Note: the PDK is modified. The flow below ran on ASAP7 with modified .lib files, in which the cells' delays, pin capacitances and power were randomly rescaled. The results are therefore not those of the original ASAP7. The other PDK files (.lef, .gds, wire RC) are unchanged.

--- config.mk ---
export PLATFORM = asap7
export DESIGN_NAME = ni_inject_fifo
export DESIGN_NICKNAME = d
export VERILOG_FILES = /design/src/rtl/ni_inject_fifo.sv
export SDC_FILE = /design/constraint.sdc
export NUM_CORES = 1
export LEC_CHECK = 0
export ABC_AREA = 0
export BUFFER_PORTS_ARGS = -buffer_cell BUFx2_ASAP7_75t_R
export CORE_ASPECT_RATIO = 2
export CORE_MARGIN = 1
export CORE_UTILIZATION = 60
export CORNER = WC
export DETAILED_ROUTE_END_ITERATION = 6
export PLACE_DENSITY = 0.81
export SLEW_MARGIN = 20
export SYNTH_ARGS = -nofsm -noshare
export SYNTH_HDL_FRONTEND = slang
export SYNTH_SLANG_ARGS = --single-unit
export WC_NLDM_LIB_FILES = /design/modified/asap7sc7p5t_AO_RVT_SS_nldm_211120.lib /design/modified/asap7sc7p5t_INVBUF_RVT_SS_nldm_220122.lib /design/modified/asap7sc7p5t_OA_RVT_SS_nldm_211120.lib /design/modified/asap7sc7p5t_SIMPLE_RVT_SS_nldm_211120.lib /design/modified/asap7sc7p5t_SEQ_RVT_SS_nldm_220123.lib
--- constraint.sdc ---
# times in ps, capacitances in fF
create_clock -name clk -period 460 [get_ports clk]
set_input_delay 23 -clock clk [delete_from_list [all_inputs] [get_ports clk]]
set_output_delay 23 -clock clk [all_outputs]
set_load 2 [all_outputs]
--- src/rtl/ni_inject_fifo.sv ---
// Network-interface injection FIFO: absorbs a non-stallable flit stream from the
// dataout buffer and presents it first-word-fall-through to the router with a
// valid/ready handshake. Keeps saturating drop/sent/source-error statistics.
// DEPTH must be a power of two and at least 2 so the pointers wrap naturally.
module ni_inject_fifo #(
    parameter int unsigned DW      = 20,
    parameter int unsigned DEPTH   = 8,
    parameter logic [3:0]  NODE_ID = 4'd0,
    parameter int unsigned CW      = 8
) (
    input  logic                     clk,
    input  logic                     rst,
    input  logic [DW-1:0]            in_data,
    input  logic                     in_valid,
    output logic [DW-1:0]            flit_out,
    output logic                     flit_valid,
    input  logic                     flit_ready,
    output logic                     full,
    output logic                     empty,
    output logic [$clog2(DEPTH):0]   level,
    output logic [CW-1:0]            drop_cnt,
    output logic [CW-1:0]            sent_cnt,
    output logic [CW-1:0]            src_err_cnt
);

    localparam int unsigned AW = $clog2(DEPTH);
    localparam logic [AW:0] FULL_LEVEL = DEPTH[AW:0];
    localparam logic [CW-1:0] CNT_MAX = '1;

    logic [DW-1:0] mem [DEPTH];

    logic [AW-1:0] rd_ptr_q, rd_ptr_d;
    logic [AW-1:0] wr_ptr_q, wr_ptr_d;
    logic [AW:0]   level_q, level_d;
    logic [CW-1:0] drop_q, drop_d;
    logic [CW-1:0] sent_q, sent_d;
    logic [CW-1:0] err_q, err_d;

    logic push, pop, src_mismatch;

    // Handshake decode; a pop frees a slot in the same cycle so a full FIFO can still accept.
    always_comb begin
        empty        = (level_q == '0);
        full         = (level_q == FULL_LEVEL);
        flit_valid   = !empty;
        pop          = flit_valid & flit_ready;
        push         = in_valid & (!full | pop);
        src_mismatch = (in_data[15:12] != NODE_ID);
    end

    // Head-of-queue output; forced to zero when empty so reset shows a clean bus.
    always_comb begin
        flit_out = empty ? '0 : mem[rd_ptr_q];
    end

    // Next-state for pointers and occupancy.
    always_comb begin
        rd_ptr_d = rd_ptr_q;
        wr_ptr_d = wr_ptr_q;
        level_d  = level_q;
        if (push) wr_ptr_d = wr_ptr_q + AW'(1);
        if (pop)  rd_ptr_d = rd_ptr_q + AW'(1);
        case ({push, pop})
            2'b10:   level_d = level_q + (AW + 1)'(1);
            2'b01:   level_d = level_q - (AW + 1)'(1);
            default: level_d = level_q;
        endcase
    end

    // Next-state for the saturating statistics counters.
    always_comb begin
        drop_d = drop_q;
        sent_d = sent_q;
        err_d  = err_q;
        if (in_valid && !push && drop_q != CNT_MAX) drop_d = drop_q + CW'(1);
        if (pop && sent_q != CNT_MAX)               sent_d = sent_q + CW'(1);
        if (push && src_mismatch && err_q != CNT_MAX) err_d = err_q + CW'(1);
    end

    // Control and statistics state; reset discards any stored flits.
    always_ff @(posedge clk or negedge rst) begin
        if (!rst) begin
            rd_ptr_q <= '0;
            wr_ptr_q <= '0;
            level_q  <= '0;
            drop_q   <= '0;
            sent_q   <= '0;
            err_q    <= '0;
        end else begin
            rd_ptr_q <= rd_ptr_d;
            wr_ptr_q <= wr_ptr_d;
            level_q  <= level_d;
            drop_q   <= drop_d;
            sent_q   <= sent_d;
            err_q    <= err_d;
        end
    end

    // Flit storage; contents are don't-care after reset so no reset is applied.
    always_ff @(posedge clk) begin
        if (push) mem[wr_ptr_q] <= in_data;
    end

    assign level       = level_q;
    assign drop_cnt    = drop_q;
    assign sent_cnt    = sent_q;
    assign src_err_cnt = err_q;

endmodule
--- asap7_excerpts/config.mk ---
# Some lines of asap7/config.mk
# A value set with ?= is a default, which the design's own settings replace.
export DONT_USE_CELLS          = *x1p*_ASAP7* *xp*_ASAP7*
export DONT_USE_CELLS          += SDF* ICG*
export PLACE_DENSITY ?= 0.60
export MIN_ROUTING_LAYER       ?= M2
export MIN_CLK_ROUTING_LAYER   ?= M4
export MAX_ROUTING_LAYER       ?= M7
--- asap7_excerpts/tech.lef ---
# Some lines of asap7/lef/asap7_tech_1x_201209.lef
LAYER M2
  TYPE ROUTING ;
  DIRECTION HORIZONTAL ;
  WIDTH 0.018 ;
  PITCH 0.045 0.036 ;
END M2
LAYER M3
  TYPE ROUTING ;
  DIRECTION VERTICAL ;
  PITCH 0.036 ;
  WIDTH 0.018 ;
END M3
LAYER M4
  TYPE ROUTING ;
  DIRECTION HORIZONTAL ;
  PITCH 0.048 ;
  WIDTH 0.024 ;
END M4
LAYER M5
  TYPE ROUTING ;
  DIRECTION VERTICAL ;
  PITCH 0.048 ;
  WIDTH 0.024 ;
END M5
LAYER M6
  TYPE ROUTING ;
  DIRECTION HORIZONTAL ;
  PITCH 0.064 ;
  WIDTH 0.032 ;
END M6
LAYER M7
  TYPE ROUTING ;
  DIRECTION VERTICAL ;
  PITCH 0.064 ;
  WIDTH 0.032 ;
  TYPE ROUTING ;
  DIRECTION VERTICAL ;
END M7
# Some lines of asap7/lef/asap7sc7p5t_28_R_1x_220121a.lef
SITE asap7sc7p5t
  CLASS CORE ;
  SIZE 0.054 BY 0.270 ;
END asap7sc7p5t
--- asap7_excerpts/setRC.tcl ---
# Some lines of asap7/setRC.tcl
# Resistance in kohm and capacitance in fF, per um of wire. Final timing uses extracted values instead.
set_layer_rc -layer M2 -resistance 4.62311E-02 -capacitance 1.84542E-01
set_layer_rc -layer M3 -resistance 3.63251E-02 -capacitance 1.53955E-01
set_layer_rc -layer M4 -resistance 2.03083E-02 -capacitance 1.89434E-01
set_layer_rc -layer M5 -resistance 1.93005E-02 -capacitance 1.71593E-01
set_layer_rc -layer M6 -resistance 1.18619E-02 -capacitance 1.76146E-01
set_layer_rc -layer M7 -resistance 1.25311E-02 -capacitance 1.47030E-01
set_wire_rc -signal -resistance 3.23151E-02 -capacitance 1.73323E-01
set_wire_rc -clock -resistance 5.13971E-02 -capacitance 1.44549E-01
--- asap7_excerpts/modified/cells.lib ---
/* Modified .lib (not the original ASAP7 values) */
/* Excerpt of the modified library that the flow read. It holds, for a selection of cell families,
   the type with the most total area after synthesis (run 1). It also covers part of the worst setup
   path after synthesis (run 1). Delay tables are given for some arcs of that path, cut to the rows
   and columns near its slews and loads. Of an arc's conditions, only those that set its delay on
   the path are kept. Further tables are examples, with their first few index points only. Units and
   nominal conditions, the same in each file, are given once. Other cells, attributes and tables are
   omitted. */
/* /design/modified/asap7sc7p5t_AO_RVT_SS_nldm_211120.lib (modified) */
library (asap7sc7p5t_AO_RVT_SS_nldm_211120) {
  delay_model : table_lookup;
  capacitive_load_unit (1,ff);
  leakage_power_unit : "1pW";
  time_unit : "1ps";
  voltage_unit : "1V";
  input_threshold_pct_fall : 50;
  input_threshold_pct_rise : 50;
  nom_voltage : 0.63;
  output_threshold_pct_fall : 50;
  output_threshold_pct_rise : 50;
  slew_lower_threshold_pct_fall : 10;
  slew_lower_threshold_pct_rise : 10;
  slew_upper_threshold_pct_fall : 90;
  slew_upper_threshold_pct_rise : 90;
  lu_table_template (delay_template_7x7_x1) {
    variable_1 : input_net_transition;
    variable_2 : total_output_net_capacitance;
  }
  power_lut_template (power_template_7x7_x1) {
    variable_1 : input_transition_time;
    variable_2 : total_output_net_capacitance;
  }
  cell (AO21x1_ASAP7_75t_R) {
    area : 0.08748;
    leakage_power () {
      value : 1053.08;
    }
    pin (Y) {
      direction : output;
      function : "(A1 * A2) + (B)";
      max_capacitance : 46.08;
      timing () {
        related_pin : "A1";
        timing_sense : positive_unate;
        timing_type : combinational;
        cell_rise (delay_template_7x7_x1) {
          index_1 ("5, 10, 20");
          index_2 ("0.72, 1.44, 2.88");
          values ( \
            "28.9459, 35.1054, 46.4535", \
            "30.4271, 36.5903, 47.9368", \
            "33.292, 39.415, 50.7653" \
          );
        }
      }
      internal_power () {
        related_pin : "B";
        when : "(!A1 * !A2)";
        rise_power (power_template_7x7_x1) {
          index_1 ("5, 10");
          index_2 ("0.72, 1.44, 2.88");
          values ( \
            "0.0974295, 0.100626, 0.103068", \
            "0.0946073, 0.0979271, 0.100601" \
          );
        }
      }
    }
    pin (A1) {
      direction : input;
      capacitance : 0.401315;
      rise_capacitance : 0.401315;
      fall_capacitance : 0.395507;
    }
    pin (A2) {
      direction : input;
      capacitance : 0.412037;
      rise_capacitance : 0.411851;
      fall_capacitance : 0.412037;
    }
    pin (B) {
      direction : input;
      capacitance : 0.41273;
      rise_capacitance : 0.409766;
      fall_capacitance : 0.41273;
    }
  }
}
/* /design/modified/asap7sc7p5t_INVBUF_RVT_SS_nldm_220122.lib (modified) */
library (asap7sc7p5t_INVBUF_RVT_SS_nldm_211120) {
  lu_table_template (delay_template_7x7_x1) {
    variable_1 : input_net_transition;
    variable_2 : total_output_net_capacitance;
  }
  cell (BUFx2_ASAP7_75t_R) {
    area : 0.0729;
    leakage_power () {
      value : 1621.87;
    }
    pin (Y) {
      direction : output;
      function : "A";
      max_capacitance : 92.16;
      timing () {
        related_pin : "A";
        timing_sense : positive_unate;
        timing_type : combinational;
        cell_fall (delay_template_7x7_x1) {
          index_1 ("20, 40, 80");
          index_2 ("2.88, 5.76, 11.52");
          values ( \
            "29.7095, 35.9507, 47.4073", \
            "35.2699, 41.4863, 52.8241", \
            "44.2803, 50.7359, 62.2547" \
          );
        }
      }
    }
    pin (A) {
      direction : input;
      capacitance : 0.390005;
      rise_capacitance : 0.390005;
      fall_capacitance : 0.389909;
    }
  }
  cell (INVx1_ASAP7_75t_R) {
    area : 0.04374;
    leakage_power () {
      value : 700.086;
    }
    pin (Y) {
      direction : output;
      function : "!A";
      max_capacitance : 46.08;
      timing () {
        related_pin : "A";
        timing_sense : negative_unate;
        timing_type : combinational;
        cell_fall (delay_template_7x7_x1) {
          index_1 ("40, 80, 160");
          index_2 ("0.72, 1.44");
          values ( \
            "14.5499, 19.0621", \
            "19.6219, 26.1265", \
            "26.5528, 35.5345" \
          );
        }
      }
    }
    pin (A) {
      direction : input;
      capacitance : 0.428287;
      rise_capacitance : 0.428287;
      fall_capacitance : 0.427803;
    }
  }
}
/* /design/modified/asap7sc7p5t_OA_RVT_SS_nldm_211120.lib (modified) */
library (asap7sc7p5t_OA_RVT_SS_nldm_211120) {
  lu_table_template (delay_template_7x7_x1) {
    variable_1 : input_net_transition;
    variable_2 : total_output_net_capacitance;
  }
  cell (OA211x2_ASAP7_75t_R) {
    area : 0.11664;
    leakage_power () {
      value : 2042.7;
    }
    pin (Y) {
      direction : output;
      function : "(A1 * B * C) + (A2 * B * C)";
      max_capacitance : 92.16;
      timing () {
        related_pin : "B";
        timing_sense : positive_unate;
        timing_type : combinational;
        when : "(A1 * A2 * C)";
        cell_fall (delay_template_7x7_x1) {
          index_1 ("10, 20");
          index_2 ("1.44, 2.88");
          values ( \
            "64.1553, 71.5012", \
            "67.9344, 75.2772" \
          );
        }
      }
    }
    pin (A1) {
      direction : input;
      capacitance : 0.389165;
      rise_capacitance : 0.387046;
      fall_capacitance : 0.389165;
    }
    pin (A2) {
      direction : input;
      capacitance : 0.414007;
      rise_capacitance : 0.414007;
      fall_capacitance : 0.41362;
    }
    pin (B) {
      direction : input;
      capacitance : 0.31385;
      rise_capacitance : 0.31385;
      fall_capacitance : 0.309544;
    }
    pin (C) {
      direction : input;
      capacitance : 0.322634;
      rise_capacitance : 0.322634;
      fall_capacitance : 0.316711;
    }
  }
}
/* /design/modified/asap7sc7p5t_SIMPLE_RVT_SS_nldm_211120.lib (modified) */
library (asap7sc7p5t_SIMPLE_RVT_SS_nldm_211120) {
  lu_table_template (delay_template_7x7_x1) {
    variable_1 : input_net_transition;
    variable_2 : total_output_net_capacitance;
  }
  power_lut_template (power_template_7x7_x1) {
    variable_1 : input_transition_time;
    variable_2 : total_output_net_capacitance;
  }
  cell (AND4x1_ASAP7_75t_R) {
    area : 0.10206;
    leakage_power () {
      value : 968.38;
    }
    pin (Y) {
      direction : output;
      function : "(A * B * C * D)";
      max_capacitance : 46.08;
      timing () {
        related_pin : "A";
        timing_sense : positive_unate;
        timing_type : combinational;
        cell_rise (delay_template_7x7_x1) {
          index_1 ("5, 10");
          index_2 ("0.72, 1.44");
          values ( \
            "49.3702, 57.5785", \
            "50.6787, 58.8577" \
          );
        }
      }
      internal_power () {
        related_pin : "D";
        rise_power (power_template_7x7_x1) {
          index_1 ("5, 10, 20");
          index_2 ("0.72, 1.44");
          values ( \
            "0.110604, 0.113665", \
            "0.108109, 0.110882", \
            "0.104364, 0.10718" \
          );
        }
      }
    }
    pin (A) {
      direction : input;
      capacitance : 0.436918;
      rise_capacitance : 0.436398;
      fall_capacitance : 0.436918;
    }
    pin (B) {
      direction : input;
      capacitance : 0.403643;
      rise_capacitance : 0.403643;
      fall_capacitance : 0.396684;
    }
    pin (C) {
      direction : input;
      capacitance : 0.400774;
      rise_capacitance : 0.400774;
      fall_capacitance : 0.392605;
    }
    pin (D) {
      direction : input;
      capacitance : 0.41592;
      rise_capacitance : 0.41592;
      fall_capacitance : 0.406694;
    }
  }
  cell (FAx1_ASAP7_75t_R) {
    area : 0.20412;
    leakage_power () {
      value : 2241.77;
    }
    pin (CON) {
      direction : output;
      function : "(!A * !B) + (!A * !CI) + (!B * !CI)";
      max_capacitance : 46.08;
      timing () {
        related_pin : "CI";
        timing_sense : negative_unate;
        timing_type : combinational;
        when : "(!A * B)";
        cell_rise (delay_template_7x7_x1) {
          index_1 ("5, 10, 20, 40");
          index_2 ("0.72, 1.44");
          values ( \
            "22.3613, 29.8963", \
            "23.448, 31.0614", \
            "25.6103, 33.2293", \
            "30.5272, 38.0324" \
          );
        }
      }
    }
    pin (SN) {
      direction : output;
      function : "(A * B * !CI) + (A * !B * CI) + (!A * B * CI) + (!A * !B * !CI)";
      max_capacitance : 46.08;
    }
    pin (A) {
      direction : input;
      capacitance : 1.27788;
      rise_capacitance : 1.27788;
      fall_capacitance : 1.27537;
    }
    pin (B) {
      direction : input;
      capacitance : 1.39823;
      rise_capacitance : 1.39745;
      fall_capacitance : 1.39823;
    }
    pin (CI) {
      direction : input;
      capacitance : 1.06104;
      rise_capacitance : 1.05754;
      fall_capacitance : 1.06104;
    }
  }
  cell (NAND2x1_ASAP7_75t_R) {
    area : 0.08748;
    leakage_power () {
      value : 948.507;
    }
    pin (Y) {
      direction : output;
      function : "(!A) + (!B)";
      max_capacitance : 46.08;
    }
    pin (A) {
      direction : input;
      capacitance : 0.804662;
      rise_capacitance : 0.804662;
      fall_capacitance : 0.776405;
    }
    pin (B) {
      direction : input;
      capacitance : 0.804266;
      rise_capacitance : 0.804186;
      fall_capacitance : 0.804266;
    }
  }
  cell (NAND2x2_ASAP7_75t_R) {
    area : 0.1458;
    pin (Y) {
      direction : output;
      function : "(!A) + (!B)";
      max_capacitance : 92.16;
      timing () {
        related_pin : "A";
        timing_sense : negative_unate;
        timing_type : combinational;
        cell_fall (delay_template_7x7_x1) {
          index_1 ("20, 40, 80");
          index_2 ("1.44, 2.88");
          values ( \
            "16.2323, 20.1092", \
            "20.2582, 24.9436", \
            "25.7377, 31.8534" \
          );
        }
      }
    }
    pin (A) {
      direction : input;
      capacitance : 1.55836;
      rise_capacitance : 1.55836;
      fall_capacitance : 1.50539;
    }
    pin (B) {
      direction : input;
      capacitance : 1.66253;
      rise_capacitance : 1.66253;
      fall_capacitance : 1.66052;
    }
  }
  cell (NOR2x1_ASAP7_75t_R) {
    area : 0.08748;
    leakage_power () {
      value : 825.043;
    }
    pin (Y) {
      direction : output;
      function : "(!A * !B)";
      max_capacitance : 46.08;
      timing () {
        related_pin : "A";
        timing_sense : negative_unate;
        timing_type : combinational;
        cell_rise (delay_template_7x7_x1) {
          index_1 ("5, 10, 20");
          index_2 ("0.72, 1.44, 2.88");
          values ( \
            "14.6419, 19.5245, 29.1832", \
            "16.3556, 21.2745, 30.9728", \
            "19.3223, 24.2779, 34.0352" \
          );
        }
      }
    }
    pin (A) {
      direction : input;
      capacitance : 0.723958;
      rise_capacitance : 0.703081;
      fall_capacitance : 0.723958;
    }
    pin (B) {
      direction : input;
      capacitance : 0.735854;
      rise_capacitance : 0.735854;
      fall_capacitance : 0.734527;
    }
  }
  cell (OR3x1_ASAP7_75t_R) {
    area : 0.08748;
    leakage_power () {
      value : 1225.77;
    }
    pin (Y) {
      direction : output;
      function : "(A) + (B) + (C)";
      max_capacitance : 46.08;
    }
    pin (A) {
      direction : input;
      capacitance : 0.58213;
      rise_capacitance : 0.58213;
      fall_capacitance : 0.581345;
    }
    pin (B) {
      direction : input;
      capacitance : 0.541557;
      rise_capacitance : 0.534568;
      fall_capacitance : 0.541557;
    }
    pin (C) {
      direction : input;
      capacitance : 0.542109;
      rise_capacitance : 0.532639;
      fall_capacitance : 0.542109;
    }
  }
  cell (OR3x2_ASAP7_75t_R) {
    area : 0.10206;
    pin (Y) {
      direction : output;
      function : "(A) + (B) + (C)";
      max_capacitance : 92.16;
      timing () {
        related_pin : "A";
        timing_sense : positive_unate;
        timing_type : combinational;
        cell_fall (delay_template_7x7_x1) {
          index_1 ("20, 40");
          index_2 ("1.44, 2.88, 5.76");
          values ( \
            "50.2881, 56.2684, 65.7025", \
            "55.0976, 61.0675, 70.4935" \
          );
        }
      }
    }
    pin (A) {
      direction : input;
      capacitance : 0.582724;
      rise_capacitance : 0.582724;
      fall_capacitance : 0.581705;
    }
    pin (B) {
      direction : input;
      capacitance : 0.539286;
      rise_capacitance : 0.531719;
      fall_capacitance : 0.539286;
    }
    pin (C) {
      direction : input;
      capacitance : 0.570594;
      rise_capacitance : 0.561611;
      fall_capacitance : 0.570594;
    }
  }
  cell (TIEHIx1_ASAP7_75t_R) {
    area : 0.04374;
    leakage_power () {
      value : 1.24137;
    }
    pin (H) {
      direction : output;
      function : "1";
    }
  }
  cell (XNOR2x2_ASAP7_75t_R) {
    area : 0.16038;
    leakage_power () {
      value : 2427.17;
    }
    pin (Y) {
      direction : output;
      function : "(A * B) + (!A * !B)";
      max_capacitance : 92.16;
      timing () {
        related_pin : "A";
        timing_sense : positive_unate;
        timing_type : combinational;
        when : "B";
        cell_rise (delay_template_7x7_x1) {
          index_1 ("5, 10");
          index_2 ("1.44, 2.88, 5.76");
          values ( \
            "27.0698, 32.0655, 40.6972", \
            "28.1932, 33.1907, 41.8233" \
          );
        }
      }
    }
    pin (A) {
      direction : input;
      capacitance : 0.911213;
      rise_capacitance : 0.910391;
      fall_capacitance : 0.911213;
    }
    pin (B) {
      direction : input;
      capacitance : 0.867379;
      rise_capacitance : 0.867379;
      fall_capacitance : 0.781384;
    }
  }
}
/* /design/modified/asap7sc7p5t_SEQ_RVT_SS_nldm_220123.lib (modified) */
library (asap7sc7p5t_SEQ_RVT_SS_nldm_220123) {
  lu_table_template (delay_template_7x7) {
    variable_1 : input_net_transition;
    variable_2 : total_output_net_capacitance;
  }
  power_lut_template (passive_power_template_7x1) {
    variable_1 : input_transition_time;
  }
  cell (DFFASRHQNx1_ASAP7_75t_R) {
    area : 0.37908;
    pin (QN) {
      direction : output;
      function : "IQN";
      max_capacitance : 46.08;
      timing () {
        related_pin : "CLK";
        timing_sense : non_unate;
        timing_type : rising_edge;
        cell_rise (delay_template_7x7) {
          index_1 ("5, 10");
          index_2 ("2.88, 5.76, 11.52");
          values ( \
            "93.1434, 114.565, 151.807", \
            "94.9221, 116.343, 153.588" \
          );
        }
      }
    }
    pin (CLK) {
      direction : input;
      capacitance : 0.381904;
      rise_capacitance : 0.381904;
      fall_capacitance : 0.381388;
    }
    pin (D) {
      direction : input;
      capacitance : 0.464474;
      rise_capacitance : 0.464474;
      fall_capacitance : 0.45909;
    }
    pin (RESETN) {
      direction : input;
      capacitance : 0.619542;
      rise_capacitance : 0.619542;
      fall_capacitance : 0.616938;
    }
    pin (SETN) {
      direction : input;
      capacitance : 0.903241;
      rise_capacitance : 0.903241;
      fall_capacitance : 0.902792;
    }
    ff (IQN,IQNN) {
      clear : "!SETN";
      clocked_on : "CLK";
      next_state : "!D";
      preset : "!RESETN";
    }
  }
  cell (DFFHQNx1_ASAP7_75t_R) {
    area : 0.2916;
    leakage_power () {
      value : 3337.13;
    }
    pin (QN) {
      direction : output;
      function : "IQN";
      max_capacitance : 46.08;
    }
    pin (CLK) {
      direction : input;
      capacitance : 0.393041;
      rise_capacitance : 0.392979;
      fall_capacitance : 0.393041;
      internal_power () {
        when : "(!D * !QN)";
        fall_power (passive_power_template_7x1) {
          index_1 ("5, 10, 20");
          values ( \
            "0.419711, 0.417755, 0.413945" \
          );
        }
      }
    }
    pin (D) {
      direction : input;
      capacitance : 0.461759;
      rise_capacitance : 0.461759;
      fall_capacitance : 0.456418;
    }
    ff (IQN,IQNN) {
      clocked_on : "CLK";
      next_state : "!D";
    }
  }
}
The following results are with the modified .lib, not the original.
Word-level counts from Yosys, hierarchy flattened --
Memories as Yosys holds them, arrays and structs flattened. Cells that the tools add are included. W data, S select, Z words.
Storage, ports and cells: bits in registers 34, RAM bits 160, input port bits 24, output and inout port bits 51, memories 1
Memory list:
- mem | depth 8, bits a word 20, read ports 1, clocked after memory_dff 0, wr ports 1, RTL line 30 | logic [DW-1:0] mem [DEPTH];
Cells by class: add/subtract/negate cells 7, equality and inequality tests 6, mux-type cells 4, bitwise operators 3, reductions and logical operators 11
Operator list (number):
- $add A8 B1 Y8 const B | 3
- $ne A8 B8 Y1 const B | 3
- $mux W20 | 1
- $pmux W4 S2 | 1
- $add A3 B1 Y3 const B | 2
- $logic_and A1 B1 Y1 | 5
- $add A4 B1 Y4 const B | 1
- $eq A4 B4 Y1 const B | 1
- $logic_not A4 Y1 | 1
- $reduce_bool A4 Y1 | 1
- $sub A4 B1 Y4 const B | 1
- $logic_not A1 Y1 | 3
- $and A1 B1 Y1 | 2
- $eq A2 B1 Y1 const B | 1
- $eq A2 B2 Y1 const B | 1
- $mux W1 | 2
- $reduce_bool A2 Y1 | 1
- $or A1 B1 Y1 | 1

Logic depth before layout (Yosys ltp) --
Gate-level depths: netlist (run 1).
depth after elaboration 8, depth in mapped cells 9, mapped depth without buffers 7

Least setup slack after synthesis (run 1) --
OpenSTA, ideal clock, no wires.
path kind register -> register, start register level_q[1] (netlist: level[1]), end register level_q[2] (netlist: level[2]), library setup time 12.3 ps, data arrival time 431.1 ps, slack 16.6 ps, cell stages (with the launch flop) 9, cells stage by stage DFFASRHQNx1 -> NAND2x2 -> OA211x2 -> BUFx2 -> FAx1 -> INVx1 -> OR4x1 -> OA211x2 -> OR3x2
Between the ends: longest elaborated chain between the ends 7, elaborated cells on any way between the ends 13
RTL lines:
- from (decl) | RTL line 34 | logic [AW:0] level_q, level_d;
- from (signal assigned) | RTL line 92 | level_q <= level_d;
- $logic_not A4 Y1 | RTL line 43 | empty = (level_q == '0);
- $logic_not A1 Y1 | RTL line 45 | flit_valid = !empty;
- $and A1 B1 Y1 | RTL line 46 | pop = flit_valid & flit_ready;
- $or A1 B1 Y1 | RTL line 47 | push = in_valid & (!full | pop);
- $and A1 B1 Y1 | RTL line 47
- $eq A2 B1 Y1 or $eq A2 B2 Y1 (tied branches) | RTL line 63 | case ({push, pop})
- $pmux W4 S2 or $reduce_bool A2 Y1 (tied branches)
Several ways; a longest one is shown, not always the timed one. A chain may end at the register's enable or synchronous reset.

Worst setup path in the final report (run 1) --
start register rd_ptr_q[0], end output flit_out[15]
Between the ends: longest elaborated chain between the ends 2
RTL lines:
- from (decl) | RTL line 32 | logic [AW-1:0] rd_ptr_q, rd_ptr_d;
- from (signal assigned) | RTL line 90 | rd_ptr_q <= rd_ptr_d;
- $mem_v2 Z8 W20
- $mux W20 | RTL line 53 | flit_out = empty ? '0 : mem[rd_ptr_q];
- to (decl) | RTL line 15 | output logic [DW-1:0] flit_out,
No other way between the ends.

Use of the excerpt's cells after synthesis (run 1) --
Cells by type:
- DFFHQNx1 | number 160, area of all instances 46.656 µm²
- AND4x1 | number 165, area of all instances 16.840 µm²
- AO21x1 | number 162, area of all instances 14.172 µm²
- BUFx2 | number 181, area of all instances 13.195 µm²
- DFFASRHQNx1 | number 34, area of all instances 12.889 µm²
- OA211x2 | number 82, area of all instances 9.564 µm²
- INVx1 | number 199, area of all instances 8.704 µm²
- NAND2x1 | number 89, area of all instances 7.786 µm²
- OR3x1 | number 53, area of all instances 4.636 µm²
- XNOR2x2 | number 17, area of all instances 2.726 µm²
- NOR2x1 | number 3, area of all instances 0.262 µm²
- FAx1 | number 1, area of all instances 0.204 µm²
- NAND2x2 | number 1, area of all instances 0.146 µm²
- OR3x2 | number 1, area of all instances 0.102 µm²
- TIEHIx1 | number 1, area of all instances 0.044 µm²
- types not in the excerpt (22) | number 216, area of all instances 21.506 µm²
- total | number 1365, area of all instances 159.432 µm²

Worst setup path after synthesis (run 1), arc by arc --
OpenSTA, ideal clock, no wires.
Start of the path: path kind register -> register, clock arrival at the launching flip-flop 0.0 ps
Arc by arc:
- DFFASRHQNx1 | timing arc CLK -> QN, transitions rise -> rise, input slew 0.0 ps, fanout 6, load capacitance 4.10 fF, cell delay 100.4 ps
- NAND2x2 | timing arc A -> Y, transitions rise -> fall, input slew 75.4 ps, fanout 5, load capacitance 2.67 fF, cell delay 30.2 ps
- OA211x2 | timing arc A1 -> Y, transitions fall -> fall, input slew 29.7 ps, fanout 1, load capacitance 0.39 fF, cell delay 59.0 ps
- BUFx2 | timing arc A -> Y, transitions fall -> fall, input slew 22.6 ps, fanout 5, load capacitance 3.09 fF, cell delay 30.9 ps
- FAx1 | timing arc CI -> CON, transitions fall -> rise, input slew 18.1 ps, fanout 3, load capacitance 1.36 fF, cell delay 32.0 ps
- INVx1 | timing arc A -> Y, transitions rise -> fall, input slew 59.0 ps, fanout 2, load capacitance 0.87 fF, cell delay 18.1 ps
- OR4x1 | timing arc C -> Y, transitions fall -> fall, input slew 18.8 ps, fanout 1, load capacitance 0.31 fF, cell delay 51.0 ps
- OA211x2 | timing arc B -> Y, transitions fall -> fall, input slew 16.8 ps, fanout 1, load capacitance 0.58 fF, cell delay 62.3 ps
- OR3x2 | timing arc A -> Y, transitions fall -> fall, input slew 23.7 ps, fanout 1, load capacitance 0.46 fF, cell delay 47.1 ps
At the end point: data arrival time 431.1 ps, data required time 447.7 ps, slack 16.6 ps

The following results are with the modified .lib, not the original.
==> qor.log, run 1 <==
qor: timing.post-route-min-period 448.8 ps
qor: critical_path.worst_setup_path_start_kind flop
qor: logic_synthesis.seq_area_frac_synth 37.35%
qor: timing.timing_hold_violations_final 1
qor: place.global_placement_routability_congestion 0.5689
qor: flow_run.max_cap_violations 0
qor: cells_and_area.final_cell_area 161.3 um2
qor: critical_path.slowest_delay 84 ps
qor: critical_path.criticalPathCategory flop to output port
qor: global_route.gr-usage-all-layers 11.92%
qor: place.post_dp_cell_area 152.9 um2
qor: cells_and_area.nets 1263
qor: critical_path.critPathArrivalTime 426 ps
qor: clocking.tritoncts built
qor: power_and_ir_drop.pwrdens 14070 nW/um2
qor: timing.maxClockFrequency 2.228 GHz
qor: logic_synthesis.syn_inst 1365
qor: clocking.clk-insertion-delay-late 81 ps
qor: clocking.cts_root_buf BUFx8_ASAP7_75t_R
qor: critical_path.cp_cell_sequence BUFx6f -> BUFx12f -> NAND2x1 -> OA211x2 -> OR3x1 -> AND3x1 -> BUFx2
qor: hold_path.hold_class input port to async pin
qor: power_and_ir_drop.power.ir.vdd_worst 0.004120 V
qor: drt.ant_nets 0
qor: clocking.clock_sinks 194
qor: cells_and_area.area_growth 1.189%
qor: floorplanning.dieWidth 13.53 um
qor: drt.drt_wl_total 3296 um
qor: floorplanning.floorplan.core_area 262.7 um2
qor: critical_path.critPathSlowestCell DFFASRHQNx1_ASAP7_75t_R
qor: clocking.cts.path.max_buffers 2
qor: critical_path.worst_ep_required_time 437 ps
qor: global_route.largest_net_degree_at_the_start_of_global_routing 172
qor: logic_synthesis.yosys.cell_types.count 37
qor: timing.fin_worst_skew 7.999 ps
qor: floorplanning.num_io_pins 75
qor: global_route.grt_pass1_wl 5101 um
qor: clocking.cts-buffers-inserted 17
qor: place.dp_worst_setup_slack 19.85 ps
qor: floorplanning.full_die_area 338.9 um2
qor: global_route.grt_overflow 0
qor: logic_synthesis.avgSynthCellArea 0.1168 um2
qor: critical_path.cp_top_family simple AND/OR/NAND/NOR gates
qor: cells_and_area.drive_above_1_share 22.70%
qor: critical_path.path_max_fanout 37
qor: timing.setup_violations 0
qor: drt.drt-pass1-iter-count 4
qor: cells_and_area.num_antenna_cells 0
qor: timing.post-route-worst-setup-slack 11.16 ps
qor: critical_path.timing.critical_path.buf_inv 3
qor: power_and_ir_drop.post-layout-total-power 2.270 mW
qor: floorplanning.floorplan.rows 85
qor: floorplanning.floorplan.die.height 25.05 um
qor: drt.detail_route.wl_per_cell 2.319 um
qor: floorplanning.floorplan.initialDensity 60.68%
qor: place.placedCellCount 1383
qor: drt.initial_drc_count 263
qor: outcome.failing_checks negative hold slack
qor: outcome.outcome finished, violations left
qor: clocking.cts.reportedPaths.clkPinSlew 14 ps
qor: place.place.port_buffers 74
qor: drt.route.detailed.drc 0
qor: clocking.cts.htree.levels 4
qor: logic_synthesis.yosysWarnings 1
qor: critical_path.endpoint_kind output port
qor: cells_and_area.layout.cells.non_filler 1421
qor: logic_synthesis.synth-seq-cells 194
qor: cells_and_area.filler_cell_count 1302
qor: global_route.via_count_of_the_first_global_routing_pass 9877
qor: logic_synthesis.synth.cell_area 159.4 um2
qor: drt.vias_per_cell 7.721
qor: timing.hold-worst-slack -1.199 ps
qor: timing.timing.final.crit_share 97.57%
qor: power_and_ir_drop.power.leakage 1625 nW
qor: timing.worst-slew-pin-transition 177.1 ps
qor: drt.routed-via-count 10970
qor: place.dpl.hpwl 1984 um
qor: timing.slew_headroom 44.65%
qor: timing.setup_repair_after_global_routing_missed_its_margin true
qor: timing.final_max_slew_viol_count 0
## worst paths after layout
| kind | start | to | slack (ps) | cells past startpoint |
|---|---|---|---|---|
| worst max-delay path | rd_ptr_q[0] | flit_out[15] | 11 | 7 |
| max in group asynchronous | rst | src_err_cnt[0] | 406 | 3 |
| worst max register to register | level[2] | level[2] | 13 | 7 |
| worst min register to register | sent_cnt[7] | sent_cnt[7] | 84 | 1 |
| min in group clk | in_data[16] | mem[4][16] | 13 | 3 |
| worst min-delay path | rst | drop_cnt[1] | -1 | 3 |
## logic make-up (layout without fill, tap and decap cells)
group                      count (synthesis)  count (layout)  share of synthesized area [%]
DFF                                      194             194                          37.35
AOI/OAI and AO/OA                        259             259                          16.20
buffers and inverters                    505             358                          21.17
and+or+nand+nor                          387             387                          23.31
adders and majority gates                  1               1                         0.1280
xor gates and xnor gates                  18              18                          1.811
other                                      1              34                        0.02743
## cells in the mapped netlist
cell	count	share of area, %
AND2x2_ASAP7_75t_R	9	0.49
AND3x1_ASAP7_75t_R	33	1.8
AND4x1_ASAP7_75t_R	165	11
AND5x1_ASAP7_75t_R	1	0.073
AND5x2_ASAP7_75t_R	1	0.18
AO21x1_ASAP7_75t_R	162	8.9
AO221x1_ASAP7_75t_R	1	0.091
AOI21x1_ASAP7_75t_R	1	0.073
AOI22x1_ASAP7_75t_R	4	0.37
BUFx12f_ASAP7_75t_R	1	0.16
BUFx2_ASAP7_75t_R	181	8.3
BUFx3_ASAP7_75t_R	107	5.9
BUFx4f_ASAP7_75t_R	2	0.15
BUFx6f_ASAP7_75t_R	12	1.1
DFFASRHQNx1_ASAP7_75t_R	34	8.1
DFFHQNx1_ASAP7_75t_R	160	29
FAx1_ASAP7_75t_R	1	0.13
INVx1_ASAP7_75t_R	199	5.5
INVx2_ASAP7_75t_R	1	0.037
INVx3_ASAP7_75t_R	1	0.046
INVx6_ASAP7_75t_R	1	0.073
NAND2x1_ASAP7_75t_R	89	4.9
NAND2x2_ASAP7_75t_R	1	0.091
NOR2x1_ASAP7_75t_R	3	0.16
OA211x2_ASAP7_75t_R	82	6.0
OA21x2_ASAP7_75t_R	2	0.13
OA221x2_ASAP7_75t_R	2	0.29
OAI21x1_ASAP7_75t_R	5	0.37
OR2x2_ASAP7_75t_R	6	0.33
OR3x1_ASAP7_75t_R	53	2.9
OR3x2_ASAP7_75t_R	1	0.064
OR4x1_ASAP7_75t_R	12	0.77
OR5x1_ASAP7_75t_R	10	0.73
OR5x2_ASAP7_75t_R	3	0.25
TIEHIx1_ASAP7_75t_R	1	0.027
XNOR2x2_ASAP7_75t_R	17	1.7
XOR2x2_ASAP7_75t_R	1	0.10
## worst register-to-register path: cells and delay by family (launching register included)
kind / cells / stage delay (ps)
AO/OA/AOI/OAI: 2 / 143
AND/OR/NAND/NOR: 3 / 135
flip-flops: 1 / 98
adder cells (fa/ha/maj): 1 / 43
buffers and inverters: 1 / 21
## cell usage in the layout, fill, tap and decap left out, drive strengths merged
master       n
OR5         13
DFFASRHQN   34
OA211       82
INV        213
OA21         2
AO221        1
NAND2       90
BUF        143
NOR2         3
AND3        33
AND5         2
AOI21        1
XOR2         1
OAI21        5
XNOR2       17
FA           1
DFFHQN     160
AND4       165
AO21       162
CKINVDC      2
OA221        2
TIEHI       34
OR4         12
OR3         54
AOI22        4
OR2          6
AND2         9
## flip-flops by register name, summed over array words and instances, names as in the netlist
signal       flops
rd_ptr_q         3
drop_cnt         8
sent_cnt         8
src_err_cnt      8
mem            160
wr_ptr_q         3
level            4
## final cells by class
cell class / count / area [um2] / area share (%)
clock buffer: 19 / 5.511 / 3.416
inverter: 202 / 8.952 / 5.549
tie: 34 / 1.487 / 0.9218
sequential: 194 / 59.54 / 36.91
tap: 170 / 4.957 / 3.073
clock inverter: 13 / 1.604 / 0.9941
multi-input combinational: 665 / 66.09 / 40.97
timing repair buffer: 124 / 13.18 / 8.170
## where the power goes
part	total, mW	internal, mW	switching (mW)	leakage (nW)
Clock	0.396	0.254	0.142	123
Sequential	0.756	0.667	0.0880	589
Combinational	1.12	0.631	0.485	913
Total	2.27	1.55	0.716	1630
## per-layer routing
| layer | track usage (%) | vias to the layer above | share of wire (%) | wire length (um) |
|---|---|---|---|---|
| M4 | 3.167 | 90 | 11 | 352 |
| M5 | 3.017 | 0 | 2.6 | 87 |
| M6 | 0 | 0 | 0 | 0 |
| M3 | 26.09 | 756 | 54 | 1795 |
| M1 | - | 4147 | - | - |
| M7 | 0 | - | 0 | 0 |
| M2 | 25.36 | 5979 | 32 | 1060 |
## through the flow
stage	util [%]	setup TNS [ps]
3_3_place_gp	58.18	0
5_1_grt	61.40	-8.271
6_report	61.40	0
2_1_floorplan	-	0
4_1_cts	61.10	0
3_5_place_dp	58.18	0
## timing repair
| action | in CTS | in global routing |
|---|---|---|
| endpoints found under the setup margin | 12 | 13 |
| resized for setup | 2 | 4 |
| hold buffers | 2 | 0 |
| setup buffers | 2 | 0 |
| endpoints found under the hold margin | 34 | 0 |
| pin swaps | 0 | 1 |
Note: power is estimated with default switching activity, not from simulation.
==> run 2: changes to the inputs <==
--- a/config.mk
+++ b/config.mk
@@ -12,7 +12,9 @@
 export CORE_UTILIZATION = 60
 export CORNER = WC
 export DETAILED_ROUTE_END_ITERATION = 6
+export HOLD_SLACK_MARGIN = 2.0
 export PLACE_DENSITY = 0.81
+export RECOVER_POWER = 100
 export SLEW_MARGIN = 20
 export SYNTH_ARGS = -nofsm -noshare
 export SYNTH_HDL_FRONTEND = slang
The following results are with the modified .lib, not the original.
==> run 2 against run 1 <==
  * The flow still finishes with violations (negative hold slack)
  * Clock power is essentially flat
  * Global-route usage is the same
  * Power shrank 0.45%
==> qor.log, run 2 (synthesis gave the netlist of run 1 again) <==
qor: outcome.outcome finished, violations left
qor: outcome.failing_checks negative hold slack
qor: clocking.cts.reportedPaths.clkPinSlew 14 ps [about the same]
qor: drt.routed-via-count 10940 [-0.28%]
qor: flow_run.max_cap_violations 0 [unchanged]
qor: critical_path.rrSetupSlack 8 ps [-5 ps]
qor: timing.setup_violations 0 [unchanged]
qor: place.global_placement_routability_congestion 0.5689 [unchanged]
qor: timing.hold-worst-slack -0.8973 ps [+0.3013 ps]
qor: power_and_ir_drop.pwrdens 14070 nW/um2 [about the same]
qor: critical_path.endpoint_kind flop
qor: timing.fin_worst_skew 7.991 ps [-0.008120 ps]
qor: drt.vias_per_cell 7.700 [-0.28%]
qor: floorplanning.floorplan.rows 85 [unchanged]
qor: timing.final_max_slew_viol_count 0 [unchanged]
qor: place.dpl.hpwl 1984 um [unchanged]
qor: critical_path.worst_ep_required_time 532 ps [+95 ps]
qor: timing.timing.final.crit_share 98.31% [+0.73 points]
qor: cells_and_area.largest_register_ffs 160 [unchanged]
qor: floorplanning.num_io_pins 75 [unchanged]
qor: global_route.gr-usage-all-layers 11.92% [unchanged]
qor: global_route.grt_pass1_wl 5101 um [unchanged]
qor: critical_path.worst_setup_path_start_kind flop
qor: clocking.cts-buffers-inserted 17 [unchanged]
qor: clocking.cts.path.max_buffers 2 [unchanged]
qor: critical_path.cp-endpoint level[2]
qor: floorplanning.floorplan.die.height 25.05 um [unchanged]
qor: critical_path.r2r_cells 7 [unchanged]
qor: drt.route.detailed.drc 0 [unchanged]
qor: timing.setup_repair_after_global_routing_missed_its_margin true
qor: clocking.cts.htree.levels 4 [unchanged]
qor: power_and_ir_drop.power.leakage 1601 nW [-1.5%]
qor: timing.post-route-min-period 452.2 ps [+3.367 ps]
qor: drt.initial_drc_count 254 [-3.4%]
qor: timing.timing_hold_violations_final 1 [unchanged]
qor: power_and_ir_drop.power.ir.vdd_worst 0.004110 V [-0.23%]
qor: floorplanning.floorplan.initialDensity 60.68% [unchanged]
qor: cells_and_area.layout.cells.most_common_list INVx1_ASAP7_75t_R (201), AND4x1_ASAP7_75t_R (165), AO21x1_ASAP7_75t_R (162), DFFHQNx1_ASAP7_75t_R (160), NAND2x1_ASAP7_75t_R (90)
qor: floorplanning.full_die_area 338.9 um2 [unchanged]
qor: timing.maxClockFrequency 2.211 GHz [-0.74%]
qor: drt.ant_nets 0 [unchanged]
qor: drt.drt_wl_total 3290 um [-0.18%]
qor: critical_path.r2r_start level[2]
qor: global_route.grt_overflow 0 [unchanged]
qor: place.place.port_buffers 74 [unchanged]
qor: cells_and_area.nets 1263 [unchanged]
qor: cells_and_area.multiInputGateArea 66.03 um2 [about the same]
qor: floorplanning.dieWidth 13.53 um [unchanged]
qor: global_route.via_count_of_the_first_global_routing_pass 9877 [unchanged]
qor: critical_path.timing.rr.end level[2]
qor: timing.slew_headroom 45.08% [+0.43 points]
qor: timing.fin_tns_setup 0 ps [unchanged]
qor: clocking.clk-insertion-delay-late 81 ps [about the same]
qor: cells_and_area.num_antenna_cells 0 [unchanged]
qor: critical_path.path_max_fanout 5 [-86%]
qor: clocking.cts_root_buf BUFx8_ASAP7_75t_R
qor: cells_and_area.area_growth 0.7138%
qor: cells_and_area.filler_cell_count 1313 [+0.84%]
qor: place.post_dp_cell_area 152.9 um2 [unchanged]
qor: critical_path.startpoint level[2]
qor: cells_and_area.mostFrequentLayoutCell INVx1_ASAP7_75t_R
qor: floorplanning.floorplan.core_area 262.7 um2 [unchanged]
qor: critical_path.critPathArrivalTime 524 ps [+98 ps]
qor: critical_path.criticalPathCategory flop to flop
qor: timing.worst-slew-pin-transition 175.7 ps [-1.363 ps]
qor: drt.drt-pass1-iter-count 4 [unchanged]
qor: power_and_ir_drop.post-layout-total-power 2.260 mW [-0.45%]
qor: cells_and_area.final_cell_area 160.6 um2 [-0.47%]
qor: clocking.tritoncts built
qor: cells_and_area.registers.top_by_ff_count mem
qor: drt.detail_route.wl_per_cell 2.315 um [-0.18%]
qor: cells_and_area.register_area 59.54 um2 [unchanged]
qor: hold_path.hold_class input port to async pin
qor: cells_and_area.drive_above_1_share 22.46% [-0.24 points]
qor: clocking.clock_sinks 194 [unchanged]
qor: global_route.largest_net_degree_at_the_start_of_global_routing 172 [unchanged]
-- run 2: cell types whose count changed in the layout (fill, tap and decap cells not counted) --
cell                 delta
INVx1_ASAP7_75t_R       +2
NAND2x1_ASAP7_75t_R     +1
INVx3_ASAP7_75t_R       -1
BUFx6f_ASAP7_75t_R      -9
BUFx2_ASAP7_75t_R       +9
INVx2_ASAP7_75t_R       -1
NAND2x2_ASAP7_75t_R     -1
-- run 2: worst min-delay path by stage --
stage / start / end / slack [ps] / cells after the start
3_5_place_dp: rst / drop_cnt[1] / 58 / 1
6_report: rst / drop_cnt[1] / -0.9 / 3
2_1_floorplan: rst / drop_cnt[0] / -4 / 0
5_1_grt: rst / level[0] / 4 / 3
3_3_place_gp: rst / sent_cnt[2] / 57 / 1
4_1_cts: rst / drop_cnt[1] / 5 / 3
-- run 2: per-layer routing --
metal | global-route usage (%) | up-vias | routed length (um)
M3 | 26.09 | 749 | 1797
M5 | 3.017 | 0 | 87
M2 | 25.36 | 5952 | 1056
M6 | 0 | 0 | 0
M1 | - | 4147 | -
M4 | 3.167 | 93 | 348
M7 | 0 | - | 0
-- run 2: stage by stage --
stage | setup slack, ps | util, % | cells
6_report | 7.790 | 61.12 | 1421
5_1_grt | -2.462 | 61.12 | 1421
4_1_cts | 1.726 | 61.10 | 1419
3_5_place_dp | 19.85 | 58.18 | 1383
3_3_place_gp | 28.93 | 58.18 | 1383
2_1_floorplan | 16.57 | - | 1398
-- run 2: final cells by class --
cell class	instances	share of cell area (%)
multi-input combinational	665	41.12
sequential	194	37.08
timing repair buffer	124	7.800
inverter	202	5.548
clock buffer	19	3.432
tap	170	3.087
clock inverter	13	0.9988
tie	34	0.9262
-- run 2: timing repair --
action / CTS / global route
setup endpoints to repair: 12 / 13
hold endpoints to repair: 34 / 0
gates resized for setup: 2 / 4
pin swaps: 0 / 1
setup buffers: 2 / 0
hold buffers: 2 / 0
-- run 2: critical path: stages (launching register included) --
cell	delay, ps
DFFASRHQNx1_ASAP7_75t_R	91
NAND2x1_ASAP7_75t_R	42
OA211x2_ASAP7_75t_R	80
FAx1_ASAP7_75t_R	43
INVx1_ASAP7_75t_R	21
OR4x1_ASAP7_75t_R	53
OA211x2_ASAP7_75t_R	66
OR3x2_ASAP7_75t_R	48
-- run 2: where the power goes --
part	internal, mW	switching, mW
Combinational	0.624	0.484
Clock	0.254	0.142
Sequential	0.667	0.0870
==> run 3: changes to the inputs <==
--- a/config.mk
+++ b/config.mk
@@ -15,6 +15,7 @@
 export HOLD_SLACK_MARGIN = 2.0
 export PLACE_DENSITY = 0.81
 export RECOVER_POWER = 100
+export REMOVE_ABC_BUFFERS = 1
 export SLEW_MARGIN = 20
 export SYNTH_ARGS = -nofsm -noshare
 export SYNTH_HDL_FRONTEND = slang
The following results are with the modified .lib, not the original.
==> run 3 against run 2 <==
  * Hold slack improved by 6.6 ps
  * Global-route usage decreased by 0.37 points
  * Wire length decreased by 0.43%
  * Power about the same
  * Combinational power about the same
  * Cell count about the same
  * Sequential cell count unchanged
  * Utilization decreased by 0.11 points
  * Highest routed layer unchanged
  * Register-to-register slack improved by 2 ps
  * Non-clock buffer count increased by 4
  * The flow now finishes without violations
  * Critical path type is now flop to output port
  * Largest power group unchanged
==> qor.log, run 3 (synthesis gave the netlist of run 1 again) <==
qor: cells_and_area.filler_cell_count 1301 [-0.91%]
qor: cells_and_area.mostFrequentLayoutCell INVx1_ASAP7_75t_R
qor: drt.route.detailed.drc 0 [unchanged]
qor: power_and_ir_drop.power.ir.vdd_worst 0.005035 V [+22%]
qor: critical_path.timing.critical_path.buf_inv 4 [+3]
qor: place.global_placement_routability_congestion 0.5508 [-3.2%]
qor: floorplanning.floorplan.initialDensity 60.68% [unchanged]
qor: critical_path.cp_top_family buffers and inverters
qor: critical_path.worst_setup_path_start_kind flop
qor: drt.ant_nets 0 [unchanged]
qor: critical_path.critPathSlowestCell DFFASRHQNx1_ASAP7_75t_R
qor: timing.final_max_slew_viol_count 0 [unchanged]
qor: global_route.via_count_of_the_first_global_routing_pass 9870 [-0.071%]
qor: cells_and_area.layout.cells.most_common_list INVx1_ASAP7_75t_R (200), AND4x1_ASAP7_75t_R (165), AO21x1_ASAP7_75t_R (162), DFFHQNx1_ASAP7_75t_R (160), NAND2x1_ASAP7_75t_R (89)
qor: cells_and_area.largest_register_ffs 160 [unchanged]
qor: cells_and_area.drive_above_1_share 22.68% [+0.22 points]
qor: floorplanning.floorplan.die.height 25.05 um [unchanged]
qor: power_and_ir_drop.clock_power_share 16.9% [-0.6 points]
qor: global_route.grt_overflow 0 [unchanged]
qor: power_and_ir_drop.fraction_of_power_spent_switching_nets 31.35% [-0.21 points]
qor: cells_and_area.registers.top_by_ff_count mem
qor: cells_and_area.layout.cells.non_filler 1422 [+0.070%]
qor: drt.route.m4.wl 407 um [+17%]
qor: power_and_ir_drop.switching_power 708.9 uW [-0.56%]
qor: timing.slew_headroom 41.03% [-4.0 points]
qor: clocking.cts_root_buf BUFx8_ASAP7_75t_R
qor: floorplanning.full_die_area 338.9 um2 [unchanged]
qor: clocking.cts-buffers-inserted 17 [unchanged]
qor: place.post_dp_cell_area 152.6 um2 [-0.19%]
qor: drt.initial_drc_count 280 [+10%]
qor: power_and_ir_drop.power_report.internal_total 1.551 mW [+0.40%]
qor: timing.post-route-min-period 450.8 ps [-1.377 ps]
qor: drt.drt-pass1-iter-count 6 [+2]
qor: critical_path.criticalPathCategory flop to output port
qor: drt.routed-via-count 11010 [+0.61%]
qor: critical_path.worst_ep_required_time 437 ps [-95 ps]
qor: drt.m2_routed_length 1042 um [-1.3%]
qor: global_route.largest_net_degree_at_the_start_of_global_routing 115 [-33%]
qor: timing.fin_worst_skew 6.142 ps [-1.849 ps]
qor: clocking.cts.htree.levels 4 [unchanged]
qor: timing.timing.final.crit_share 98.01% [-0.30 points]
qor: critical_path.slowest_delay 77 ps [-14 ps]
qor: drt.top_layer_used M5
qor: cells_and_area.area_growth 0.5306%
qor: clocking.clk-insertion-delay-late 79 ps [-2 ps]
qor: critical_path.cp_cell_sequence BUFx6f -> BUFx4f -> BUFx12f -> NAND2x1 -> OA211x2 -> OR3x1 -> AND3x1 -> BUFx2
qor: cells_and_area.nets 1267 [+0.32%]
qor: timing.timing_hold_violations_final 0 [-1]
qor: drt.vias_per_cell 7.741 [+0.54%]
qor: critical_path.crit_cells 8 [+1]
qor: cells_and_area.register_area 59.54 um2 [unchanged]
qor: global_route.gr-usage-all-layers 11.55% [-0.37 points]
qor: critical_path.r2r_cells 7 [unchanged]
qor: critical_path.critPathArrivalTime 428 ps [-96 ps]
qor: clocking.tritoncts built
qor: floorplanning.floorplan.rows 85 [unchanged]
qor: power_and_ir_drop.power.leakage 1586 nW [-0.93%]
qor: outcome.outcome finished, final reports clean
qor: cells_and_area.num_antenna_cells 0 [unchanged]
qor: timing.maxClockFrequency 2.218 GHz [+0.31%]
qor: place.placedCellCount 1381 [-0.14%]
qor: critical_path.path_max_fanout 11 [+6]
qor: critical_path.endpoint_kind output port
qor: drt.route.m3.wl 1764 um [-1.8%]
qor: cells_and_area.final_cell_area 160.3 um2 [-0.18%]
qor: power_and_ir_drop.power.share.combinational 49.9% [+0.8 points]
qor: timing.setup_repair_after_global_routing_missed_its_margin true
qor: flow_run.max_cap_violations 0 [unchanged]
qor: floorplanning.floorplan.core_area 262.7 um2 [unchanged]
qor: global_route.grt_pass1_wl 4967 um [-2.6%]
qor: timing.setup_violations 0 [unchanged]
qor: power_and_ir_drop.power_frac_seq 33.2% [-0.2 points]
qor: clocking.clock_sinks 194 [unchanged]
qor: drt.detail_route.wl_per_cell 2.304 um [-0.50%]
qor: clocking.cts.reportedPaths.clkPinSlew 14 ps [about the same]
qor: timing.worst-slew-pin-transition 188.7 ps [+12.96 ps]
qor: drt.drt_wl_total 3276 um [-0.43%]
qor: place.place.port_buffers 74 [unchanged]
qor: power_and_ir_drop.pwrdens 14110 nW/um2 [+0.28%]
qor: hold_path.hold_class input port to async pin
qor: floorplanning.dieWidth 13.53 um [unchanged]
qor: place.dpl.hpwl 1856 um [-6.4%]
qor: clocking.cts.path.max_buffers 2 [unchanged]
qor: cells_and_area.multiInputGateArea 66.09 um2 [about the same]
qor: floorplanning.num_io_pins 75 [unchanged]
-- run 3: cell count changes in the layout (fill, tap and decap cells not counted), moves of 3 or more --
cell / previous run / this run
BUFx6f_ASAP7_75t_R: 34 / 30
INVx2_ASAP7_75t_R: 1 / 5
BUFx12f_ASAP7_75t_R: 2 / 5
BUFx4f_ASAP7_75t_R: 0 / 5
INVx3_ASAP7_75t_R: 6 / 1
BUFx2_ASAP7_75t_R: 83 / 87
-- run 3: layout make-up --
class                   instances  share of cell area [%]
clock buffers                  18                   3.375
well taps                     170                   3.093
repair buffers                128                   7.923
tie cells                      34                  0.9279
clock inverters                11                  0.7277
flip-flops and latches        194                   37.15
inverters                     202                   5.567
multi-input cells             665                   41.24
-- run 3: layer usage --
layer,track usage [%],up-vias
M7,0,-
M6,0,0
M5,2.472,0
M4,3.441,51
M3,25.59,847
M2,24.25,5958
M1,-,4152
-- run 3: stage by stage --
stage               utilization, %  worst slack [ps]  power [mW]  TNS, ps  hold slack, ps
CTS                          60.85             1.057       2.235        0           6.553
global placement             58.07             35.99       1.821        0           57.04
detailed placement           58.07             27.66       1.838        0           58.58
global route                 61.00            -5.495       2.334   -36.53           7.555
finish                       61.00             9.166       2.262        0           5.722
floorplan                        -            -591.2       1.526   -76994          -4.118
-- run 3: worst paths after layout --
check	to	startpoint	slack (ps)
worst max register to register	mem[4][18]	level[2]	10
min in group clk	mem[0][1]	in_data[1]	10
worst min-delay path	sent_cnt[4]	rst	6
worst max-delay path	flit_out[12]	rd_ptr_q[0]	9
max in group asynchronous	src_err_cnt[3]	rst	411
worst min register to register	sent_cnt[7]	sent_cnt[7]	84
-- run 3: power groups by stage --
stage	Clock (mW)	Sequential, mW	Combinational, mW
after floorplan	0	0.790	0.737
after global placement	0	0.757	1.06
after detailed placement	0	0.760	1.08
after CTS	0.383	0.752	1.10
after global routing	0.396	0.761	1.18
final	0.381	0.751	1.13
-- run 3: worst register-to-register path, delay by kind of cell (launching register included) --
| kind | cells | stage delay (ps) |
|---|---|---|
| buffers and inverters | 3 | 170 |
| DFF | 1 | 78 |
| and+or+nand+nor | 3 | 148 |
| AOI/OAI and AO/OA | 1 | 33 |
-- run 3: timing repair --
item | in CTS | in global routing
gates resized for setup | 5 | 9
pin swaps | 0 | 4
setup endpoints to repair | 16 | 17
hold buffers | 2 | 0
setup buffers | 2 | 3
endpoints found under the hold margin | 34 | 0
cloned | 0 | 6
